This design was run with a modified .lib file in place of the original IHP SG13G2 PDK's. Gate delays, capacitances and power were changed (see the excerpt below), so these are not the results of the original IHP SG13G2. The PDK's .lef, .gds and wire RC files are unchanged.

--- src/rtl/multicycle_alu.sv ---
// multicycle_alu: single-cycle logic/arithmetic ops plus iterative radix-2
// multiply and restoring divide, behind a valid/ready handshake. Results and
// flags are registered and held until the consumer takes them.
module multicycle_alu #(
  parameter int WIDTH = 32
) (
  input  logic             clock,
  input  logic             reset,
  input  logic             in_valid,
  output logic             in_ready,
  input  logic [3:0]       alucontrol,
  input  logic [WIDTH-1:0] SrcA,
  input  logic [WIDTH-1:0] SrcB,
  output logic             out_valid,
  input  logic             out_ready,
  output logic [WIDTH-1:0] result,
  output logic [WIDTH-1:0] result_hi,
  output logic             zero,
  output logic             overflow,
  output logic             div_by_zero
);

  localparam int CW = $clog2(WIDTH + 1);

  localparam logic [3:0] OP_AND  = 4'b0000;
  localparam logic [3:0] OP_OR   = 4'b0001;
  localparam logic [3:0] OP_ADD  = 4'b0010;
  localparam logic [3:0] OP_XOR  = 4'b0011;
  localparam logic [3:0] OP_NOR  = 4'b0100;
  localparam logic [3:0] OP_SLTU = 4'b0101;
  localparam logic [3:0] OP_SUB  = 4'b0110;
  localparam logic [3:0] OP_SLT  = 4'b0111;
  localparam logic [3:0] OP_DIV  = 4'b1010;

  localparam logic [WIDTH-1:0] MIN_VAL = {1'b1, {(WIDTH-1){1'b0}}};

  typedef enum logic [1:0] {IDLE, BUSY, DONE} state_t;

  // Registered state
  state_t           state_q,     state_d;
  logic             is_div_q,    is_div_d;
  logic             neg_lo_q,    neg_lo_d;    // negate product / quotient at the end
  logic             neg_hi_q,    neg_hi_d;    // negate remainder at the end
  logic             ovf_pend_q,  ovf_pend_d;  // DIV MIN / -1 seen at accept
  logic [WIDTH-1:0] mcand_q,     mcand_d;     // multiplicand or divisor magnitude
  logic [WIDTH-1:0] acc_hi_q,    acc_hi_d;    // partial product high / partial remainder
  logic [WIDTH-1:0] acc_lo_q,    acc_lo_d;    // multiplier bits / quotient bits
  logic [CW-1:0]    cnt_q,       cnt_d;
  logic [WIDTH-1:0] res_q,       res_d;
  logic [WIDTH-1:0] res_hi_q,    res_hi_d;
  logic             zero_q,      zero_d;
  logic             ovf_q,       ovf_d;
  logic             dbz_q,       dbz_d;
  logic             out_valid_q, out_valid_d;

  // Operand decode at accept time
  logic             accept;
  logic             is_muldiv;
  logic             is_signed_op;
  logic             div_zero_case;
  logic             a_neg, b_neg;
  logic [WIDTH-1:0] a_mag, b_mag;
  logic [WIDTH-1:0] add_sum, sub_diff;
  logic [WIDTH-1:0] sc_res;
  logic             sc_ovf;

  // Iteration datapath
  logic [WIDTH:0]     mul_sum;
  logic [WIDTH:0]     div_shift;
  logic               div_ok;
  logic [WIDTH-1:0]   div_rem_sub;
  logic [WIDTH-1:0]   iter_hi, iter_lo;
  logic [2*WIDTH-1:0] prod_fix;
  logic [WIDTH-1:0]   quo_fix, rem_fix;

  assign in_ready  = (state_q == IDLE) | ((state_q == DONE) & out_ready);
  assign accept    = in_valid & in_ready;

  assign is_muldiv     = (alucontrol[3:2] == 2'b10);
  assign is_signed_op  = is_muldiv & ~alucontrol[0];
  assign div_zero_case = is_muldiv & alucontrol[1] & (SrcB == '0);
  assign a_neg         = is_signed_op & SrcA[WIDTH-1];
  assign b_neg         = is_signed_op & SrcB[WIDTH-1];
  assign a_mag         = a_neg ? -SrcA : SrcA;
  assign b_mag         = b_neg ? -SrcB : SrcB;

  assign add_sum  = SrcA + SrcB;
  assign sub_diff = SrcA - SrcB;

  // Shift-add step: conditionally add the multiplicand, then shift {hi,lo} right.
  assign mul_sum = {1'b0, acc_hi_q} + (acc_lo_q[0] ? {1'b0, mcand_q} : {(WIDTH+1){1'b0}});

  // Restoring-divide step: shift in the next dividend bit and trial-subtract.
  assign div_shift   = {acc_hi_q, acc_lo_q[WIDTH-1]};
  assign div_ok      = (div_shift >= {1'b0, mcand_q});
  assign div_rem_sub = WIDTH'(div_shift - {1'b0, mcand_q});

  // Single-cycle result and signed-overflow flag from the live operands.
  always_comb begin
    // NOTE: every output of a combinational block gets a default first, so no path can infer a latch.
    sc_res = '0;
    sc_ovf = 1'b0;
    case (alucontrol)
      OP_AND:  sc_res = SrcA & SrcB;
      OP_OR:   sc_res = SrcA | SrcB;
      OP_ADD: begin
        sc_res = add_sum;
        sc_ovf = (SrcA[WIDTH-1] == SrcB[WIDTH-1]) && (add_sum[WIDTH-1] != SrcA[WIDTH-1]);
      end
      OP_XOR:  sc_res = SrcA ^ SrcB;
      OP_NOR:  sc_res = ~(SrcA | SrcB);
      OP_SLTU: sc_res[0] = (SrcA < SrcB);
      OP_SUB: begin
        sc_res = sub_diff;
        sc_ovf = (SrcA[WIDTH-1] != SrcB[WIDTH-1]) && (sub_diff[WIDTH-1] != SrcA[WIDTH-1]);
      end
      OP_SLT:  sc_res[0] = ($signed(SrcA) < $signed(SrcB));
      default: sc_res = '0;
    endcase
  end

  // Next accumulator values for one multiply or divide iteration.
  always_comb begin
    if (is_div_q) begin
      if (div_ok) begin
        iter_hi = div_rem_sub;
        iter_lo = {acc_lo_q[WIDTH-2:0], 1'b1};
      end else begin
        iter_hi = div_shift[WIDTH-1:0];
        iter_lo = {acc_lo_q[WIDTH-2:0], 1'b0};
      end
    end else begin
      {iter_hi, iter_lo} = {mul_sum, acc_lo_q[WIDTH-1:1]};
    end
  end

  // Sign restoration applied to the final iteration's values.
  assign prod_fix = neg_lo_q ? -{iter_hi, iter_lo} : {iter_hi, iter_lo};
  assign quo_fix  = neg_lo_q ? -iter_lo : iter_lo;
  assign rem_fix  = neg_hi_q ? -iter_hi : iter_hi;

  // FSM next-state, operand capture, iteration and result update.
  always_comb begin
    state_d     = state_q;
    is_div_d    = is_div_q;
    neg_lo_d    = neg_lo_q;
    neg_hi_d    = neg_hi_q;
    ovf_pend_d  = ovf_pend_q;
    mcand_d     = mcand_q;
    acc_hi_d    = acc_hi_q;
    acc_lo_d    = acc_lo_q;
    cnt_d       = cnt_q;
    res_d       = res_q;
    res_hi_d    = res_hi_q;
    ovf_d       = ovf_q;
    dbz_d       = dbz_q;
    out_valid_d = out_valid_q;

    case (state_q)
      BUSY: begin
        acc_hi_d = iter_hi;
        acc_lo_d = iter_lo;
        cnt_d    = cnt_q + 1'b1;
        if (cnt_q == CW'(WIDTH - 1)) begin
          if (is_div_q) begin
            res_d    = quo_fix;
            res_hi_d = rem_fix;
            ovf_d    = ovf_pend_q;
          end else begin
            {res_hi_d, res_d} = prod_fix;
            ovf_d             = 1'b0;
          end
          dbz_d       = 1'b0;
          out_valid_d = 1'b1;
          state_d     = DONE;
        end
      end
      default: begin
        if ((state_q == DONE) && out_ready) begin
          out_valid_d = 1'b0;
          state_d     = IDLE;
        end
        if (accept) begin
          if (is_muldiv && !div_zero_case) begin
            is_div_d    = alucontrol[1];
            neg_lo_d    = a_neg ^ b_neg;
            neg_hi_d    = a_neg;
            ovf_pend_d  = (alucontrol == OP_DIV) && (SrcA == MIN_VAL) && (SrcB == '1);
            mcand_d     = b_mag;
            acc_hi_d    = '0;
            acc_lo_d    = a_mag;
            cnt_d       = '0;
            out_valid_d = 1'b0;
            state_d     = BUSY;
          end else if (div_zero_case) begin
            res_d       = '1;
            res_hi_d    = SrcA;
            ovf_d       = 1'b0;
            dbz_d       = 1'b1;
            out_valid_d = 1'b1;
            state_d     = DONE;
          end else begin
            res_d       = sc_res;
            res_hi_d    = '0;
            ovf_d       = sc_ovf;
            dbz_d       = 1'b0;
            out_valid_d = 1'b1;
            state_d     = DONE;
          end
        end
      end
    endcase

    // res_q and zero_q always change together, so zero tracks the held result.
    zero_d = (res_d == '0);
  end

  // State and output registers; reset aborts any operation in flight.
  always_ff @(posedge clock or posedge reset) begin
    if (reset) begin
      state_q     <= IDLE;
      is_div_q    <= 1'b0;
      neg_lo_q    <= 1'b0;
      neg_hi_q    <= 1'b0;
      ovf_pend_q  <= 1'b0;
      mcand_q     <= '0;
      acc_hi_q    <= '0;
      acc_lo_q    <= '0;
      cnt_q       <= '0;
      res_q       <= '0;
      res_hi_q    <= '0;
      zero_q      <= 1'b1;
      ovf_q       <= 1'b0;
      dbz_q       <= 1'b0;
      out_valid_q <= 1'b0;
    end else begin
      // NOTE: sequential state uses non-blocking assignments so every flop samples pre-edge values.
      state_q     <= state_d;
      is_div_q    <= is_div_d;
      neg_lo_q    <= neg_lo_d;
      neg_hi_q    <= neg_hi_d;
      ovf_pend_q  <= ovf_pend_d;
      mcand_q     <= mcand_d;
      acc_hi_q    <= acc_hi_d;
      acc_lo_q    <= acc_lo_d;
      cnt_q       <= cnt_d;
      res_q       <= res_d;
      res_hi_q    <= res_hi_d;
      zero_q      <= zero_d;
      ovf_q       <= ovf_d;
      dbz_q       <= dbz_d;
      out_valid_q <= out_valid_d;
    end
  end

  assign result      = res_q;
  assign result_hi   = res_hi_q;
  assign zero        = zero_q;
  assign overflow    = ovf_q;
  assign div_by_zero = dbz_q;
  assign out_valid   = out_valid_q;

endmodule
--- config.mk ---
export PLATFORM = ihp-sg13g2
export DESIGN_NAME = multicycle_alu
export DESIGN_NICKNAME = d
export VERILOG_FILES = /design/src/rtl/multicycle_alu.sv
export SDC_FILE = /design/constraint.sdc
export NUM_CORES = 1
export LEC_CHECK = 0
export BUFFER_PORTS_ARGS = -buffer_cell sg13g2_buf_2
export CAP_MARGIN = 20
export CORE_AREA = 22 22 554 345
export CTS_CLUSTER_DIAMETER = 120
export CTS_CLUSTER_SIZE = 4
export DETAILED_ROUTE_END_ITERATION = 7
export DIE_AREA = 0 0 576 367
export LIB_FILES = /design/modified/sg13g2_stdcell_typ_1p20V_25C.lib
export PLACE_DENSITY_LB_ADDON = 0.15
export SLEW_MARGIN = 15
export SYNTH_ARGS = -nofsm -noshare
export SYNTH_HDL_FRONTEND = slang
export SYNTH_SLANG_ARGS = --single-unit
--- constraint.sdc ---
create_clock -name clock -period 6.8 [get_ports clock]
set_input_delay 0.68 -clock clock [delete_from_list [all_inputs] [get_ports clock]]
set_output_delay 0.68 -clock clock [all_outputs]
set_load 0.02 [all_outputs]
--- ihp-sg13g2_excerpts/config.mk ---
# Excerpt of ihp-sg13g2/config.mk
# The design's config.mk overrides what is set with ?=.
export DONT_USE_CELLS += \
sg13g2_lgcp_1 \
sg13g2_sighold \
sg13g2_slgcp_1 \
sg13g2_dfrbp_2
export IO_PLACER_V ?= Metal2
export IO_PLACER_H ?= Metal3
export CORE_MARGIN ?= 17.5
export PLACE_DENSITY ?= 0.65
export MIN_ROUTING_LAYER    ?= Metal2
export MAX_ROUTING_LAYER    ?= Metal5
--- ihp-sg13g2_excerpts/tech.lef ---
# Excerpt of ihp-sg13g2/lef/sg13g2_tech.lef
LAYER Metal2
  TYPE ROUTING ;
  DIRECTION VERTICAL ;
  PITCH 0.48 ;
  WIDTH 0.20 ;
END Metal2
LAYER Metal3
  TYPE ROUTING ;
  DIRECTION HORIZONTAL ;
  PITCH 0.42 ;
  WIDTH 0.20 ;
END Metal3
LAYER Metal4
  TYPE ROUTING ;
  DIRECTION VERTICAL ;
  PITCH 0.48 ;
  WIDTH 0.20 ;
END Metal4
LAYER Metal5
  TYPE ROUTING ;
  DIRECTION HORIZONTAL ;
  PITCH 0.42 ;
  WIDTH 0.20 ;
END Metal5
# Excerpt of ihp-sg13g2/lef/sg13g2_stdcell.lef
SITE CoreSite
  CLASS CORE ;
  SIZE 0.48 BY 3.78 ;
END CoreSite
--- ihp-sg13g2_excerpts/setRC.tcl ---
# Excerpt of ihp-sg13g2/setRC.tcl
# kohm/um and pF/um, for estimates until the routed wires are extracted.
set_layer_rc -layer Metal2 -resistance 2.53519E-03 -capacitance 1.69121E-04
set_layer_rc -layer Metal3 -resistance 1.54329E-03 -capacitance 1.82832E-04
set_layer_rc -layer Metal4 -resistance 6.31424E-04 -capacitance 1.66454E-04
set_layer_rc -layer Metal5 -resistance 6.84051E-04 -capacitance 8.57431E-05
set_wire_rc -signal -resistance 2.07259E-03 -capacitance 1.73072E-04
set_wire_rc -clock -resistance 2.48603E-03 -capacitance 1.44812E-04
--- ihp-sg13g2_excerpts/modified/cells.lib ---
/* modified .lib (not the original values) */
/* An excerpt, not the whole library; the values are the modified ones that the flow read. It holds,
   for a selection of cell families, the type with the most total area after synthesis (run 1). Some
   cells of the worst setup path after layout (run 1) are included. Delay tables are given for some
   arcs of that path, cut to the rows and columns near its slews and loads. Where several tables fit
   an arc's edges, the slowest sets its delay; tables that set no delay on this path are left out.
   The other tables are samples, cut to their first index points. Everything else is left out. */
/* /design/modified/sg13g2_stdcell_typ_1p20V_25C.lib (modified) */
library (sg13g2_stdcell_typ_1p20V_25C) {
  delay_model : table_lookup;
  capacitive_load_unit (1,pf);
  leakage_power_unit : "1pW";
  time_unit : "1ns";
  voltage_unit : "1V";
  nom_voltage : 1.2;
  power_lut_template (POWER_7x7ds1) {
    variable_1 : input_transition_time;
    variable_2 : total_output_net_capacitance;
  }
  lu_table_template (TIMING_DELAY_7x7ds1) {
    variable_1 : input_net_transition;
    variable_2 : total_output_net_capacitance;
  }
  power_lut_template (passive_POWER_7x1ds1) {
    variable_1 : input_transition_time;
  }
  cell (sg13g2_a21oi_1) {
    area : 9.072;
    cell_leakage_power : 218.651;
    pin (Y) {
      direction : "output";
      function : "!((A1*A2)+B1)";
    }
    pin (A1) {
      direction : "input";
      capacitance : 0.00256183;
    }
    pin (A2) {
      direction : "input";
      capacitance : 0.00259207;
    }
    pin (B1) {
      direction : "input";
      capacitance : 0.00244655;
    }
  }
  cell (sg13g2_a22oi_1) {
    area : 10.8486;
    pin (Y) {
      direction : "output";
      function : "!((A1*A2)+(B1*B2))";
      timing () {
        related_pin : "A2";
        timing_sense : negative_unate;
        timing_type : combinational;
        when : "(A1 * B1)";
        cell_rise (TIMING_DELAY_7x7ds1) {
          index_1 ("0.3294, 0.6408");
          index_2 ("0.001, 0.0234");
          values ( \
            "0.25351, 0.569095", \
            "0.310858, 0.718035" \
          );
        }
      }
    }
    pin (A1) {
      direction : "input";
      capacitance : 0.00263807;
    }
    pin (A2) {
      direction : "input";
      capacitance : 0.00263134;
    }
    pin (B1) {
      direction : "input";
      capacitance : 0.00258219;
    }
    pin (B2) {
      direction : "input";
      capacitance : 0.00256308;
    }
  }
  cell (sg13g2_and2_1) {
    area : 9.072;
    cell_leakage_power : 235.313;
    pin (X) {
      direction : "output";
      function : "(A*B)";
    }
    pin (A) {
      direction : "input";
      capacitance : 0.00251713;
    }
    pin (B) {
      direction : "input";
      capacitance : 0.00251076;
    }
  }
  cell (sg13g2_and4_1) {
    area : 14.5152;
    pin (X) {
      direction : "output";
      function : "(A*B*C*D)";
      timing () {
        related_pin : "D";
        timing_sense : positive_unate;
        timing_type : combinational;
        cell_rise (TIMING_DELAY_7x7ds1) {
          index_1 ("0.3294, 0.6408, 1.263");
          index_2 ("0.0234, 0.039");
          values ( \
            "0.337362, 0.388167", \
            "0.394546, 0.446641", \
            "0.477193, 0.530688" \
          );
        }
      }
    }
    pin (A) {
      direction : "input";
      capacitance : 0.00234607;
    }
    pin (B) {
      direction : "input";
      capacitance : 0.00247083;
    }
    pin (C) {
      direction : "input";
      capacitance : 0.00246628;
    }
    pin (D) {
      direction : "input";
      capacitance : 0.00247416;
    }
  }
  cell (sg13g2_buf_1) {
    area : 7.2576;
    cell_leakage_power : 145.618;
    pin (X) {
      direction : "output";
      function : "A";
    }
    pin (A) {
      direction : "input";
      capacitance : 0.00190125;
    }
  }
  cell (sg13g2_buf_2) {
    area : 9.072;
    pin (X) {
      direction : "output";
      function : "A";
      timing () {
        related_pin : "A";
        timing_sense : positive_unate;
        timing_type : combinational;
        cell_fall (TIMING_DELAY_7x7ds1) {
          index_1 ("0.0186, 0.0966");
          index_2 ("0.001, 0.0468, 0.078");
          values ( \
            "0.0848563, 0.17037, 0.219211", \
            "0.135287, 0.222607, 0.271567" \
          );
        }
      }
    }
    pin (A) {
      direction : "input";
      capacitance : 0.00220018;
    }
  }
  cell (sg13g2_dfrbpq_1) {
    area : 48.9888;
    cell_leakage_power : 1163.98;
    pin (Q) {
      direction : "output";
      function : "IQ";
      timing () {
        related_pin : "CLK";
        timing_sense : non_unate;
        timing_type : rising_edge;
        cell_rise (TIMING_DELAY_7x7ds1) {
          index_1 ("0.0186, 0.0966");
          index_2 ("0.001, 0.0234");
          values ( \
            "0.204769, 0.290238", \
            "0.253987, 0.34021" \
          );
        }
      }
    }
    pin (CLK) {
      direction : "input";
      capacitance : 0.00216035;
      internal_power () {
        rise_power (passive_POWER_7x1ds1) {
          index_1 ("0.0186, 0.0966, 0.174");
          values ( \
            "0.00718042, 0.00692933, 0.00694648" \
          );
        }
      }
    }
    pin (D) {
      direction : "input";
      capacitance : 0.0011073;
    }
    pin (RESET_B) {
      direction : "input";
      capacitance : 0.00396759;
    }
    ff (IQ,IQN) {
      clear : "RESET_B'";
      clocked_on : "CLK";
      next_state : "D";
    }
  }
  cell (sg13g2_inv_1) {
    area : 5.4432;
    cell_leakage_power : 100.805;
    pin (Y) {
      direction : "output";
      function : "!(A)";
      timing () {
        related_pin : "A";
        timing_sense : negative_unate;
        timing_type : combinational;
        cell_rise (TIMING_DELAY_7x7ds1) {
          index_1 ("0.0186, 0.0966, 0.174");
          index_2 ("0.001, 0.0234, 0.039");
          values ( \
            "0.0359882, 0.14857, 0.22424", \
            "0.0697084, 0.222913, 0.301598", \
            "0.0865538, 0.281803, 0.369665" \
          );
        }
      }
    }
    pin (A) {
      direction : "input";
      capacitance : 0.00220794;
    }
  }
  cell (sg13g2_mux2_1) {
    area : 18.144;
    cell_leakage_power : 315.314;
    pin (X) {
      direction : "output";
      function : "(!S*A0)+(S*A1)";
      timing () {
        related_pin : "A0";
        timing_sense : positive_unate;
        timing_type : combinational;
        cell_rise (TIMING_DELAY_7x7ds1) {
          index_1 ("0.0186, 0.0966");
          index_2 ("0.001, 0.0234, 0.039");
          values ( \
            "0.102647, 0.1944, 0.252074", \
            "0.148788, 0.240974, 0.298773" \
          );
        }
      }
    }
    pin (A0) {
      direction : "input";
      capacitance : 0.00222444;
    }
    pin (A1) {
      direction : "input";
      capacitance : 0.00230769;
    }
    pin (S) {
      direction : "input";
      capacitance : 0.00404025;
    }
  }
  cell (sg13g2_nand2_1) {
    area : 7.2576;
    cell_leakage_power : 87.7452;
    pin (Y) {
      direction : "output";
      function : "!(A*B)";
      timing () {
        related_pin : "B";
        timing_sense : negative_unate;
        timing_type : combinational;
        cell_rise (TIMING_DELAY_7x7ds1) {
          index_1 ("0.174, 0.3294");
          index_2 ("0.0234, 0.039, 0.0648");
          values ( \
            "0.260555, 0.337052, 0.452213", \
            "0.344644, 0.440205, 0.573266" \
          );
        }
      }
    }
    pin (A) {
      direction : "input";
      capacitance : 0.00202015;
    }
    pin (B) {
      direction : "input";
      capacitance : 0.00208468;
    }
  }
  cell (sg13g2_nor2_1) {
    area : 7.2576;
    cell_leakage_power : 187.407;
    pin (Y) {
      direction : "output";
      function : "!(A+B)";
    }
    pin (A) {
      direction : "input";
      capacitance : 0.00319271;
    }
    pin (B) {
      direction : "input";
      capacitance : 0.00306501;
    }
  }
  cell (sg13g2_nor4_1) {
    area : 10.8864;
    pin (Y) {
      direction : "output";
      function : "!(A+B+C+D)";
      timing () {
        related_pin : "A";
        timing_sense : negative_unate;
        timing_type : combinational;
        cell_rise (TIMING_DELAY_7x7ds1) {
          index_1 ("0.3294, 0.6408");
          index_2 ("0.001, 0.0234");
          values ( \
            "0.27334, 0.697859", \
            "0.315382, 0.784057" \
          );
        }
      }
    }
    pin (A) {
      direction : "input";
      capacitance : 0.00313609;
    }
    pin (B) {
      direction : "input";
      capacitance : 0.00315315;
    }
    pin (C) {
      direction : "input";
      capacitance : 0.00312095;
    }
    pin (D) {
      direction : "input";
      capacitance : 0.00297422;
    }
  }
  cell (sg13g2_o21ai_1) {
    area : 9.072;
    cell_leakage_power : 200.091;
    pin (Y) {
      direction : "output";
      function : "!((A1+A2)*B1)";
      timing () {
        related_pin : "B1";
        timing_sense : negative_unate;
        timing_type : combinational;
        when : "(!A1 * A2)";
        cell_fall (TIMING_DELAY_7x7ds1) {
          index_1 ("0.174, 0.3294");
          index_2 ("0.001, 0.0234");
          values ( \
            "0.0729571, 0.23243", \
            "0.0894798, 0.293326" \
          );
        }
      }
      internal_power () {
        related_pin : "B1";
        rise_power (POWER_7x7ds1) {
          index_1 ("0.0186, 0.0966, 0.174");
          index_2 ("0.001, 0.0234");
          values ( \
            "0.00150174, 0.00195714", \
            "0.00136574, 0.00174785", \
            "0.00149723, 0.00161957" \
          );
        }
      }
    }
    pin (A1) {
      direction : "input";
      capacitance : 0.00262981;
    }
    pin (A2) {
      direction : "input";
      capacitance : 0.00260567;
    }
    pin (B1) {
      direction : "input";
      capacitance : 0.00250351;
    }
  }
  cell (sg13g2_or2_1) {
    area : 9.072;
    cell_leakage_power : 189.577;
    pin (X) {
      direction : "output";
      function : "(A+B)";
    }
    pin (A) {
      direction : "input";
      capacitance : 0.00229594;
    }
    pin (B) {
      direction : "input";
      capacitance : 0.00213632;
    }
  }
  cell (sg13g2_or4_1) {
    area : 14.5152;
    pin (X) {
      direction : "output";
      function : "(A+B+C+D)";
      timing () {
        related_pin : "D";
        timing_sense : positive_unate;
        timing_type : combinational;
        cell_fall (TIMING_DELAY_7x7ds1) {
          index_1 ("0.0186, 0.0966, 0.174, 0.3294, 0.6408");
          index_2 ("0.001, 0.0234");
          values ( \
            "0.209668, 0.338884", \
            "0.248198, 0.377941", \
            "0.283917, 0.414254", \
            "0.340863, 0.473543", \
            "0.423875, 0.562879" \
          );
        }
      }
    }
    pin (A) {
      direction : "input";
      capacitance : 0.0024067;
    }
    pin (B) {
      direction : "input";
      capacitance : 0.00232235;
    }
    pin (C) {
      direction : "input";
      capacitance : 0.00229188;
    }
    pin (D) {
      direction : "input";
      capacitance : 0.00221553;
    }
  }
  cell (sg13g2_xnor2_1) {
    area : 14.5152;
    cell_leakage_power : 430.435;
    pin (Y) {
      direction : "output";
      function : "!(A^B)";
      timing () {
        related_pin : "A";
        timing_sense : non_unate;
        timing_type : combinational;
        cell_rise (TIMING_DELAY_7x7ds1) {
          index_1 ("0.0186, 0.0966, 0.174");
          index_2 ("0.001, 0.0234, 0.039");
          values ( \
            "0.102809, 0.352324, 0.522296", \
            "0.154862, 0.413122, 0.583781", \
            "0.187199, 0.465634, 0.637767" \
          );
        }
      }
      internal_power () {
        related_pin : "B";
        rise_power (POWER_7x7ds1) {
          index_1 ("0.0186, 0.0966, 0.174");
          index_2 ("0.001, 0.0234, 0.039");
          values ( \
            "0.00644327, 0.0064165, 0.00627032", \
            "0.00617015, 0.00629785, 0.00626682", \
            "0.00617467, 0.00630914, 0.0062646" \
          );
        }
      }
    }
    pin (A) {
      direction : "input";
      capacitance : 0.00432878;
    }
    pin (B) {
      direction : "input";
      capacitance : 0.003918;
    }
  }
}
Results with the modified .lib:
== Word level (Yosys, flattened, before mapping) ==
Index checks and enable logic that the tools add are counted.

* Eq/ne operators: 20
* Bitwise gates (word level): 15
* Muxes and demuxes: 55
* $lt $le $gt $ge: 3
* Reduce and logical (&&, ||, !) cells: 18
* Add/subtract/negate cells: 10

{| class="wikitable"
|+ Operators by type and width
! operator !! count
|-
| $mux 32 || 26
|-
| $pmux 31 s6 || 1
|-
| $neg 32->32 || 4
|-
| $eq 32x32->1 const B || 2
|-
| $logic_not 32->1 || 2
|-
| $lt 32x32->1 || 2
|-
| $mux 64 || 1
|-
| $neg 64->64 || 1
|-
| $sub 32x32->32 || 2
|-
| $add 32x32->33 || 1
|-
| $ge 33x32->1 || 1
|-
| $add 32x32->32 || 1
|-
| $and 32x32->32 || 1
|-
| $not 32->32 || 1
|-
| $or 32x32->32 || 1
|-
| $xor 32x32->32 || 1
|-
| $mux 6 || 3
|-
| $mux 1 || 17
|-
| $eq 4x3->1 const B || 4
|-
| $mux 2 || 5
|-
| $eq 4x2->1 const B || 2
|-
| $pmux 1 s8 || 1
|-
| $and 1x1->1 || 7
|-
| $add 6x1->6 const B || 1
|-
| other kinds (21) || 33
|}

* Input bits: 72
* Register bits: 176
* Output and inout port bits: 69
* Logic and storage cells: 136

== Longest topological paths before layout ==
Gate-level depths: netlist (run 1).

* Depth in word-level cells: 9
* Depth in mapped cells: 27
* Depth with buffers taken out: 16

== Worst setup path after synthesis (run 1) ==
Ideal clock, no wire load.

* Kind: input -> register
* From: in SrcB[0]
* To: reg zero_q, in the netlist zero
* Setup time: 0.171 ns
* Setup slack: 2.093 ns
* Stages on the path: 24
* Arrival: 4.536 ns
* Required time: 6.629 ns
* Path buffers: 8
* Cell sequence: buf_2 > nor2b_1 > a221oi_1 > buf_2 > o21ai_1 > buf_2 > a221oi_1 > buf_2 > a221oi_1 > buf_2 > nand3_1 > buf_4 > nand4_1 > buf_2 > a21oi_2 > a21oi_2 > and2_1 > o21ai_1 > nand3_1 > buf_2 > xor2_1 > a21oi_1 > a221oi_1 > or4_1

* Word-level cells in the longest chain between the ends: 8
* Elaborated cells between the ends (all ways): 19
* Classes of those cells: add/sub: 2; order compare: 2; mux: 6; bitwise: 5; reduce/logical: 4

{| class="wikitable"
|+ RTL lines
! what !! line !! RTL
|-
| from (decl) || 13 || <nowiki>input logic [WIDTH-1:0] SrcB,</nowiki>
|-
| branches (longest 4 deep; another with $sub 32x32->32) || -- ||
|-
| $mux 32 * || 184 || <nowiki>if (is_muldiv && !div_zero_case) begin</nowiki>
|-
| $mux 32 * || 183 || <nowiki>if (accept) begin</nowiki>
|-
| $mux 32 * || 159 || <nowiki>case (state_q)</nowiki>
|-
| net res_d[31] || 49 || <nowiki>logic [WIDTH-1:0] res_q, res_d;</nowiki>
|-
| $logic_not 32->1 * || 215 || <nowiki>zero_d = (res_d == '0);</nowiki>
|-
| to (signal assigned) || 249 || <nowiki>zero_q <= zero_d;</nowiki>
|-
| to (decl) || 51 || <nowiki>logic zero_q, zero_d;</nowiki>
|}

Mark *: on every way through the listed nets, which the timed path passes.
A chain may end at the register's enable or synchronous reset.

== Worst setup path in the final report (run 1) ==
Ends and elaborated chain as after synthesis.

== Use of the excerpt's cells after synthesis (run 1) ==
{| class="wikitable"
|+ Cells by type
! library cell !! count !! total area (um^2)
|-
| dfrbpq_1 || 175 || 8573.0
|-
| o21ai_1 || 369 || 3347.6
|-
| xnor2_1 || 185 || 2685.3
|-
| nand2_1 || 360 || 2612.7
|-
| buf_1 || 336 || 2438.6
|-
| nor2_1 || 316 || 2293.4
|-
| a21oi_1 || 232 || 2104.7
|-
| a22oi_1 || 154 || 1670.7
|-
| mux2_1 || 72 || 1306.4
|-
| buf_2 || 111 || 1007.0
|-
| and2_1 || 79 || 716.7
|-
| nor4_1 || 62 || 675.0
|-
| inv_1 || 118 || 642.3
|-
| or2_1 || 45 || 408.2
|-
| or4_1 || 23 || 333.8
|-
| and4_1 || 20 || 290.3
|-
| types not in the excerpt (22) || 951 || 11044.3
|-
| total || 3608 || 42149.9
|}

== Slew, load and delay along the final worst setup path (run 1) ==
With extracted wires. A load is pins plus wire; the timer also models wire resistance, so a delay can differ from the table's value at that load.

* Kind: input -> register
* Input arrival: 0.6800 ns

{| class="wikitable"
|+ Arc by arc
! library cell !! timing arc !! edges !! wire delay to the input (ns) !! slew at the input (ns) !! fanout !! output load (pF) !! arc delay (ns)
|-
| buf_2 || A -> X || fall -> fall || 0.0000 || 0.0001 || 3 || 0.0108 || 0.0911
|-
| buf_1 || A -> X || fall -> fall || 0.0001 || 0.0395 || 8 || 0.0902 || 0.3652
|-
| nor4_1 || A -> Y || fall -> rise || 0.0014 || 0.3917 || 3 || 0.0120 || 0.4952
|-
| and4_1 || D -> X || rise -> rise || 0.0001 || 0.4175 || 3 || 0.0351 || 0.3912
|-
| nand4_1 || C -> Y || rise -> fall || 0.0015 || 0.1777 || 4 || 0.0309 || 0.5788
|-
| nand3b_1 || A_N -> Y || fall -> fall || 0.0011 || 0.5782 || 5 || 0.0391 || 0.6457
|-
| nand2b_1 || A_N -> Y || fall -> fall || 0.0010 || 0.5379 || 2 || 0.0106 || 0.3259
|-
| nand2_1 || B -> Y || fall -> rise || 0.0001 || 0.2109 || 3 || 0.0324 || 0.3269
|-
| a21oi_1 || A2 -> Y || rise -> fall || 0.0011 || 0.3081 || 2 || 0.0061 || 0.2726
|-
| a22oi_1 || A2 -> Y || fall -> rise || 0.0000 || 0.3324 || 1 || 0.0093 || 0.3707
|-
| o21ai_1 || B1 -> Y || rise -> fall || 0.0001 || 0.2797 || 2 || 0.0063 || 0.1294
|-
| or4_1 || C -> X || fall -> fall || 0.0001 || 0.1018 || 1 || 0.0107 || 0.3442
|-
| nor4_1 || B -> Y || fall -> rise || 0.0002 || 0.0996 || 1 || 0.0062 || 0.2999
|-
| buf_1 || A -> X || rise -> rise || 0.0001 || 0.2834 || 1 || 0.0276 || 0.2845
|-
| and4_1 || B -> X || rise -> rise || 0.0012 || 0.1669 || 1 || 0.0094 || 0.2311
|-
| nand3_1 || B -> Y || rise -> fall || 0.0001 || 0.0756 || 1 || 0.0170 || 0.2687
|-
| or4_1 || D -> X || fall -> fall || 0.0004 || 0.2931 || 1 || 0.0080 || 0.3690
|-
| or4_1 || D -> X || fall -> fall || 0.0001 || 0.0916 || 1 || 0.0019 || 0.2508
|}

* Arrival: 6.7295 ns
* Required time: 7.0595 ns
* Setup slack: 0.3300 ns

Results with the modified .lib:
==> flow_metrics.py, run 1 <==
metrics = {
    "final_layout": {
        "syn_to_final_growth_pct": 5.35,
        "final_cell_mix": "buf_1 (443), o21ai_1 (369), nand2_1 (360), nor2_1 (315), a21oi_1 (230)",
        "fillers": 12300,
        "diodes": 0,
        "layout.cells.non_filler": 3763,
        "final_common_cell": "buf_1",
        "fin_nets": 3822,
        "final_util": 0.260,
        "fin_area_um2": 44400,
        "drive_gt1_frac": 0.0741,
    },
    "floorplanning": {
        "dieArea_um2": 211000,
        "taps": 0,
        "ios": 141,
        "die_y_um": 367,
        "start_util": 0.247,
        "core_area_um2": 171000,
        "die_x_um": 576,
        "rows": 85,
    },
    "yosys": {
        "synth_area_leaders": "dfrbpq_1 (20%), o21ai_1 (7.9%), xnor2_1 (6.4%)",
        "synthCells": 3608,
        "synth_top_area_frac": 0.203,
        "synth_top_area_cell": "dfrbpq_1",
        "ys_ff_latch": 175,
        "synthDistinctLibCells": 38,
        "synth_area_um2": 42200,
        "postSynthNetCount": 3680,
        "seq_area_frac_synth": 0.203,
        "ys_warn_count": 1,
        "syn_avg_cell_area_um2": 11.7,
    },
    "sta": {
        "rsz0062_at_grt": "no",
        "final-hold-violation-count": 0,
        "drv_fanout": 1,
        "fin_ws_ns": 0.330,
        "clock.fmax_ghz": 0.155,
        "worst_pin_slew_ns": 1.26,
        "finClkSkew_ns": 0.0172,
        "finalCriticalPeriod_ns": 6.47,
        "drv_slew": 0,
        "holdWs_ns": 0.396,
        "setup_violations": 0,
        "max_slew_margin": 0.498,
        "timing.final.crit_share": 0.951,
        "setup_tns_ns": 0,
    },
    "setup_path": {
        "r2r-start": "acc_hi_q[13]$_DFFE_PP0P_",
        "critPathKind": "input port to register",
        "r2r_slack_ns": 0.40,
        "cp-end-kind": "register",
        "cp_common_cell": "or4_1",
        "reg2reg_to": "zero$_DFF_PP1_",
        "crit_buf_inv": 3,
        "crit_family": "simple AND/OR/NAND/NOR gates",
        "worstPathCellList": "buf_2 -> buf_1 -> nor4_1 -> and4_1 -> nand4_1 -> nand3b_1 -> nand2b_1 -> nand2_1 -> a21oi_1 -> a22oi_1 -> o21ai_1 -> or4_1 -> nor4_1 -> buf_1 -> and4_1 -> nand3_1 -> or4_1 -> or4_1",
        "reg2reg_depth": 21,
        "required_ns": 7.06,
        "worstSetupStartpointType": "input port",
        "cp.arrival_ns": 6.73,
        "slowest_delay_ns": 0.65,
        "worst_path_max_delay_cell": "nand3b_1",
        "critPathMaxFanout": 8,
    },
    "route": {
        "vias": 25500,
        "drt_wl_total_mm": 157,
        "drtAntennaViolNets": 0,
        "wl_per_cell_um": 41.6,
        "via_per_inst": 6.79,
        "drtIter0Drc": 1277,
        "drc": 0,
        "first_pass_iters": 5,
    },
    "global_routing": {
        "grt_max_degree": 17,
        "grtUsageTotal": 0.0934,
        "antenna_found_initial": 0,
        "overflow": 0,
        "grt_pass1_vias": 27000,
        "grt_pass1_wl_mm": 220,
    },
    "power_and_ir_drop": {
        "fin_total_pwr_mw": 6.89,
        "ir_drop_mv": 2.66,
        "p_leak_nw": 13600,
        "pwr_density_cell_nw_per_um2": 155,
    },
    "clock_network": {
        "numClockSinks": 175,
        "cts_buffers": 49,
        "hold_buffers": 0,
        "cts.clk_slew.worst_paths_ns": 0.03,
        "root_buffer": "buf_16",
        "htreeDepth": 5,
        "clk_path_buf_depth": 3,
        "cts_tree": "done",
        "insertion_delay_ns": 0.43,
    },
    "run_status": {
        "violations": "max-fanout violations",
        "status": "finished, violations left",
    },
    "place": {
        "port_buffers": 140,
        "dp_slack_ns": 0.00965,
        "gp_congestion": 0.529,
        "placed_area_um2": 42100,
        "dp_hpwl_mm": 134,
        "place_inst": 3695,
    },
    "min_path": {
        "hold_depth": 1,
        "hold_end": "cnt_q[2]$_DFFE_PP0P_",
        "hold_path_class": "register to register",
        "hp-start": "cnt_q[2]$_DFFE_PP0P_",
    },
    "run": {
        "drv_cap": 0,
    },
}
-- layer usage --
layer	GRT usage	routed length, µm	vias to the layer above
Metal5	0.00117	668	-
Metal2	0.165	61500	12300
Metal1	-	-	12800
Metal3	0.202	92600	406
Metal4	0.0000596	1870	22
-- registers in the layout, indices dropped and copies added (netlist names) --
register,flops
acc_hi_q,32
acc_lo_q,32
mcand_q,32
result,32
result_hi,32
cnt_q,6
div_by_zero,1
is_div_q,1
neg_hi_q,1
neg_lo_q,1
out_valid,1
overflow,1
ovf_pend_q,1
state_q,1
zero,1
-- synthesized netlist by cell type --
master / instances
o21ai_1: 369
nand2_1: 360
buf_1: 336
nor2_1: 316
a21oi_1: 232
xnor2_1: 185
dfrbpq_1: 175
nand3_1: 169
a22oi_1: 154
nor3_1: 135
inv_1: 118
buf_2: 111
nand2b_1: 96
a221oi_1: 84
and2_1: 79
nor2b_1: 77
a21o_1: 74
mux2_1: 72
nor4_1: 62
xor2_1: 56
nand4_1: 55
or2_1: 45
buf_4: 41
and3_1: 35
buf_8: 25
or4_1: 23
or3_1: 21
and4_1: 20
nand3b_1: 18
a21oi_2: 15
nor4_2: 13
inv_2: 10
nor2_2: 7
nor3_2: 7
nand2_2: 5
buf_16: 3
nor2b_2: 3
nand2b_2: 2
-- report_power, final --
| group | switching [mW] | internal (mW) |
|---|---|---|
| clock network | 0.400 | 0.776 |
| registers | 0.262 | 1.19 |
| logic | 2.92 | 1.33 |
| total | 3.58 | 3.30 |
-- logic make-up after synthesis --
group,Yosys count,share of synthesized area
and+or+nand+nor,1548,0.327
AOI/OAI and AO/OA,928,0.225
buffers and inverters,644,0.130
xor gates and xnor gates,241,0.0830
DFF,175,0.203
muxes,72,0.0310
-- final cells by class --
type | instances | area (µm²) | area share
sequential | 175 | 8570 | 0.193
timing repair buffer | 607 | 4700 | 0.106
inverter | 128 | 715 | 0.0161
clock inverter | 15 | 81.6 | 0.00184
clock buffer | 49 | 2220 | 0.0500
multi-input combinational | 2789 | 28100 | 0.633
-- repair_timing --
| action | 4_1_cts | 5_1_grt |
|---|---|---|
| setup buffers | 0 | 4 |
| setup endpoints to repair | 0 | 8 |
| resized for setup | 0 | 4 |
| hold endpoints to repair | 0 | 0 |
-- worst register-to-register path: stages (launching register included) --
cell	delay, ns
dfrbpq_1	0.24
xnor2_1	0.46
nand4_1	0.42
buf_1	0.28
nor2b_1	0.15
and4_1	0.22
a21o_2	0.29
a221oi_1	0.22
buf_2	0.30
buf_1	0.23
o21ai_1	0.16
buf_1	0.26
nand2_2	0.44
a22oi_1	0.37
o21ai_1	0.14
or4_1	0.34
nor4_1	0.30
buf_1	0.28
and4_1	0.23
nand3_1	0.27
or4_1	0.37
or4_1	0.25
-- worst max path at each step --
stage	slack [ns]	endpoint	from	cells past startpoint
6_report	0.33	zero$_DFF_PP1_	SrcB[0]	18
5_1_grt	0.003	zero$_DFF_PP1_	acc_hi_q[24]$_DFFE_PP0P_	20
4_1_cts	0.24	result_hi[27]$_DFFE_PP0P_	mcand_q[6]$_DFFE_PP0P_	21
3_5_place_dp	0.01	zero$_DFF_PP1_	SrcB[2]	18
3_3_place_gp	0.11	zero$_DFF_PP1_	SrcB[2]	18
2_1_floorplan	1.59	acc_hi_q[0]$_DFFE_PP0P_	reset	1
No activity file was read; power rests on OpenSTA's default activity.
==> run 2, diff against run 1 <==
Settings changed: RECOVER_POWER set to 100.
Results with the modified .lib:
==> flow_metrics.py, run 2 (synthesis gave the netlist of run 1 again) <==
metrics = {
    "run_status": {
        "status": "finished, violations left",
        "violations": "max-fanout violations",
    },
    "power_and_ir_drop": {
        "cell_internal_pwr_mw": 3.29,
        "pwr_density_cell_nw_per_um2": 155,
        "clkPwrFrac": 0.173,
        "p_leak_nw": 13600,
        "switchingPower_mw": 3.58,
        "combPwrFrac": 0.616,
        "seq_power_share": 0.211,
        "ir_drop_mv": 2.65,
        "swShare": 0.520,
    },
    "setup_path": {
        "critPathMaxFanout": 8,
        "worstSetupStartpointType": "input port",
        "cp.arrival_ns": 6.74,
        "critPathKind": "input port to register",
        "required_ns": 7.06,
        "cp-end-kind": "register",
    },
    "clock_network": {
        "insertion_delay_ns": 0.43,
        "hold_buffers": 0,
        "numClockSinks": 175,
        "cts_buffers": 49,
        "cts_tree": "done",
        "root_buffer": "buf_16",
        "clk_path_buf_depth": 3,
        "htreeDepth": 5,
        "cts.clk_slew.worst_paths_ns": 0.03,
    },
    "global_routing": {
        "antenna_found_initial": 0,
        "grt_pass1_vias": 27000,
        "grtUsageTotal": 0.0934,
        "grt_pass1_wl_mm": 220,
        "grt_max_degree": 17,
        "overflow": 0,
    },
    "sta": {
        "setup_tns_ns": 0,
        "clock.fmax_ghz": 0.154,
        "final-hold-violation-count": 0,
        "drv_slew": 0,
        "worst_pin_slew_ns": 1.21,
        "timing.final.crit_share": 0.953,
        "fin_ws_ns": 0.321,
        "max_slew_margin": 0.518,
        "finalCriticalPeriod_ns": 6.48,
        "rsz0062_at_grt": "no",
        "finClkSkew_ns": 0.0176,
        "drv_fanout": 2,
        "setup_violations": 0,
    },
    "route": {
        "drtIter0Drc": 1252,
        "first_pass_iters": 5,
        "drtAntennaViolNets": 0,
        "via_per_inst": 6.79,
        "drt_wl_total_mm": 157,
        "wl_per_cell_um": 41.6,
        "drc": 0,
        "vias": 25500,
    },
    "floorplanning": {
        "start_util": 0.247,
        "core_area_um2": 171000,
        "die_x_um": 576,
        "ios": 141,
        "dieArea_um2": 211000,
        "rows": 85,
        "die_y_um": 367,
        "taps": 0,
    },
    "final_layout": {
        "fin_nets": 3822,
        "drive_gt1_frac": 0.0537,
        "final_cell_mix": "buf_1 (520), o21ai_1 (369), nand2_1 (360), nor2_1 (315), a21oi_1 (230)",
        "regArea_um2": 8570,
        "fillers": 12300,
        "final_common_cell": "buf_1",
        "syn_to_final_growth_pct": 5.05,
        "multi_input_comb_area_um2": 28100,
    },
    "run": {
        "drv_cap": 0,
    },
    "place": {
        "dp_hpwl_mm": 134,
        "port_buffers": 140,
        "gp_congestion": 0.529,
        "dp_slack_ns": 0.00965,
    },
    "min_path": {
        "hold_path_class": "register to register",
    },
}
## run 2: stage by stage
stage	cells	utilization	hold WS [ns]	total power [mW]	cell area, µm²
3_3_place_gp	3695	0.246	0.389	5.65	42100
3_5_place_dp	3695	0.246	0.385	5.61	42100
5_1_grt	3763	0.259	0.414	7.41	44300
2_1_floorplan	3608	-	0.355	4.23	42200
4_1_cts	3759	0.260	0.396	6.82	44400
6_report	3765	0.259	0.395	6.88	44300
## run 2: worst paths after layout
path	endpoint	start	cells after the start	slack (ns)
max	zero$_DFF_PP1_	SrcB[0]	18	0.32
min reg2reg	cnt_q[5]$_DFFE_PP0P_	cnt_q[5]$_DFFE_PP0P_	2	0.39
min	cnt_q[5]$_DFFE_PP0P_	cnt_q[5]$_DFFE_PP0P_	2	0.39
max in group asynchronous	acc_hi_q[5]$_DFFE_PP0P_	reset	7	4.15
max reg2reg	result_hi[31]$_DFFE_PP0P_	acc_hi_q[13]$_DFFE_PP0P_	22	0.37
min in group asynchronous	result[29]$_DFF_PP0_	reset	2	0.85
## run 2: power groups by stage
stage | combinational (mW) | sequential [mW] | clock [mW]
floorplan | 2.93 | 1.30 | 0
global placement | 4.18 | 1.46 | 0
detailed placement | 4.16 | 1.45 | 0
CTS | 4.19 | 1.45 | 1.18
global route | 4.69 | 1.49 | 1.23
finish | 4.24 | 1.45 | 1.19
## run 2: final cells by class
cell class / count / area share
multi-input cells: 2789 / 0.635
flip-flops and latches: 175 / 0.194
repair buffers: 607 / 0.103
clock buffers: 49 / 0.0502
inverters: 128 / 0.0161
clock inverters: 15 / 0.00184
diodes: 2 / 0.000246
## run 2: worst max-delay path, cell delays in order
cell	delay (ns)
buf_1	0.10
buf_1	0.37
nor4_1	0.51
and4_1	0.40
nand4_1	0.57
nand3b_1	0.63
nand2b_1	0.33
nand2_1	0.31
a21oi_1	0.27
a22oi_1	0.37
o21ai_1	0.13
or4_1	0.36
nor4_1	0.30
buf_1	0.28
and4_1	0.24
nand3_1	0.27
or4_1	0.36
or4_1	0.25
## run 2: layer usage
metal	routed length, µm	global-route usage
Metal2	61400	0.165
Metal3	92300	0.202
Metal5	966	0.00117
Metal4	1900	0.0000596
## run 2: repair_timing
item / CTS / global route
endpoints found under the setup margin: 0 / 8
resized for setup: 0 / 4
setup buffers: 0 / 4
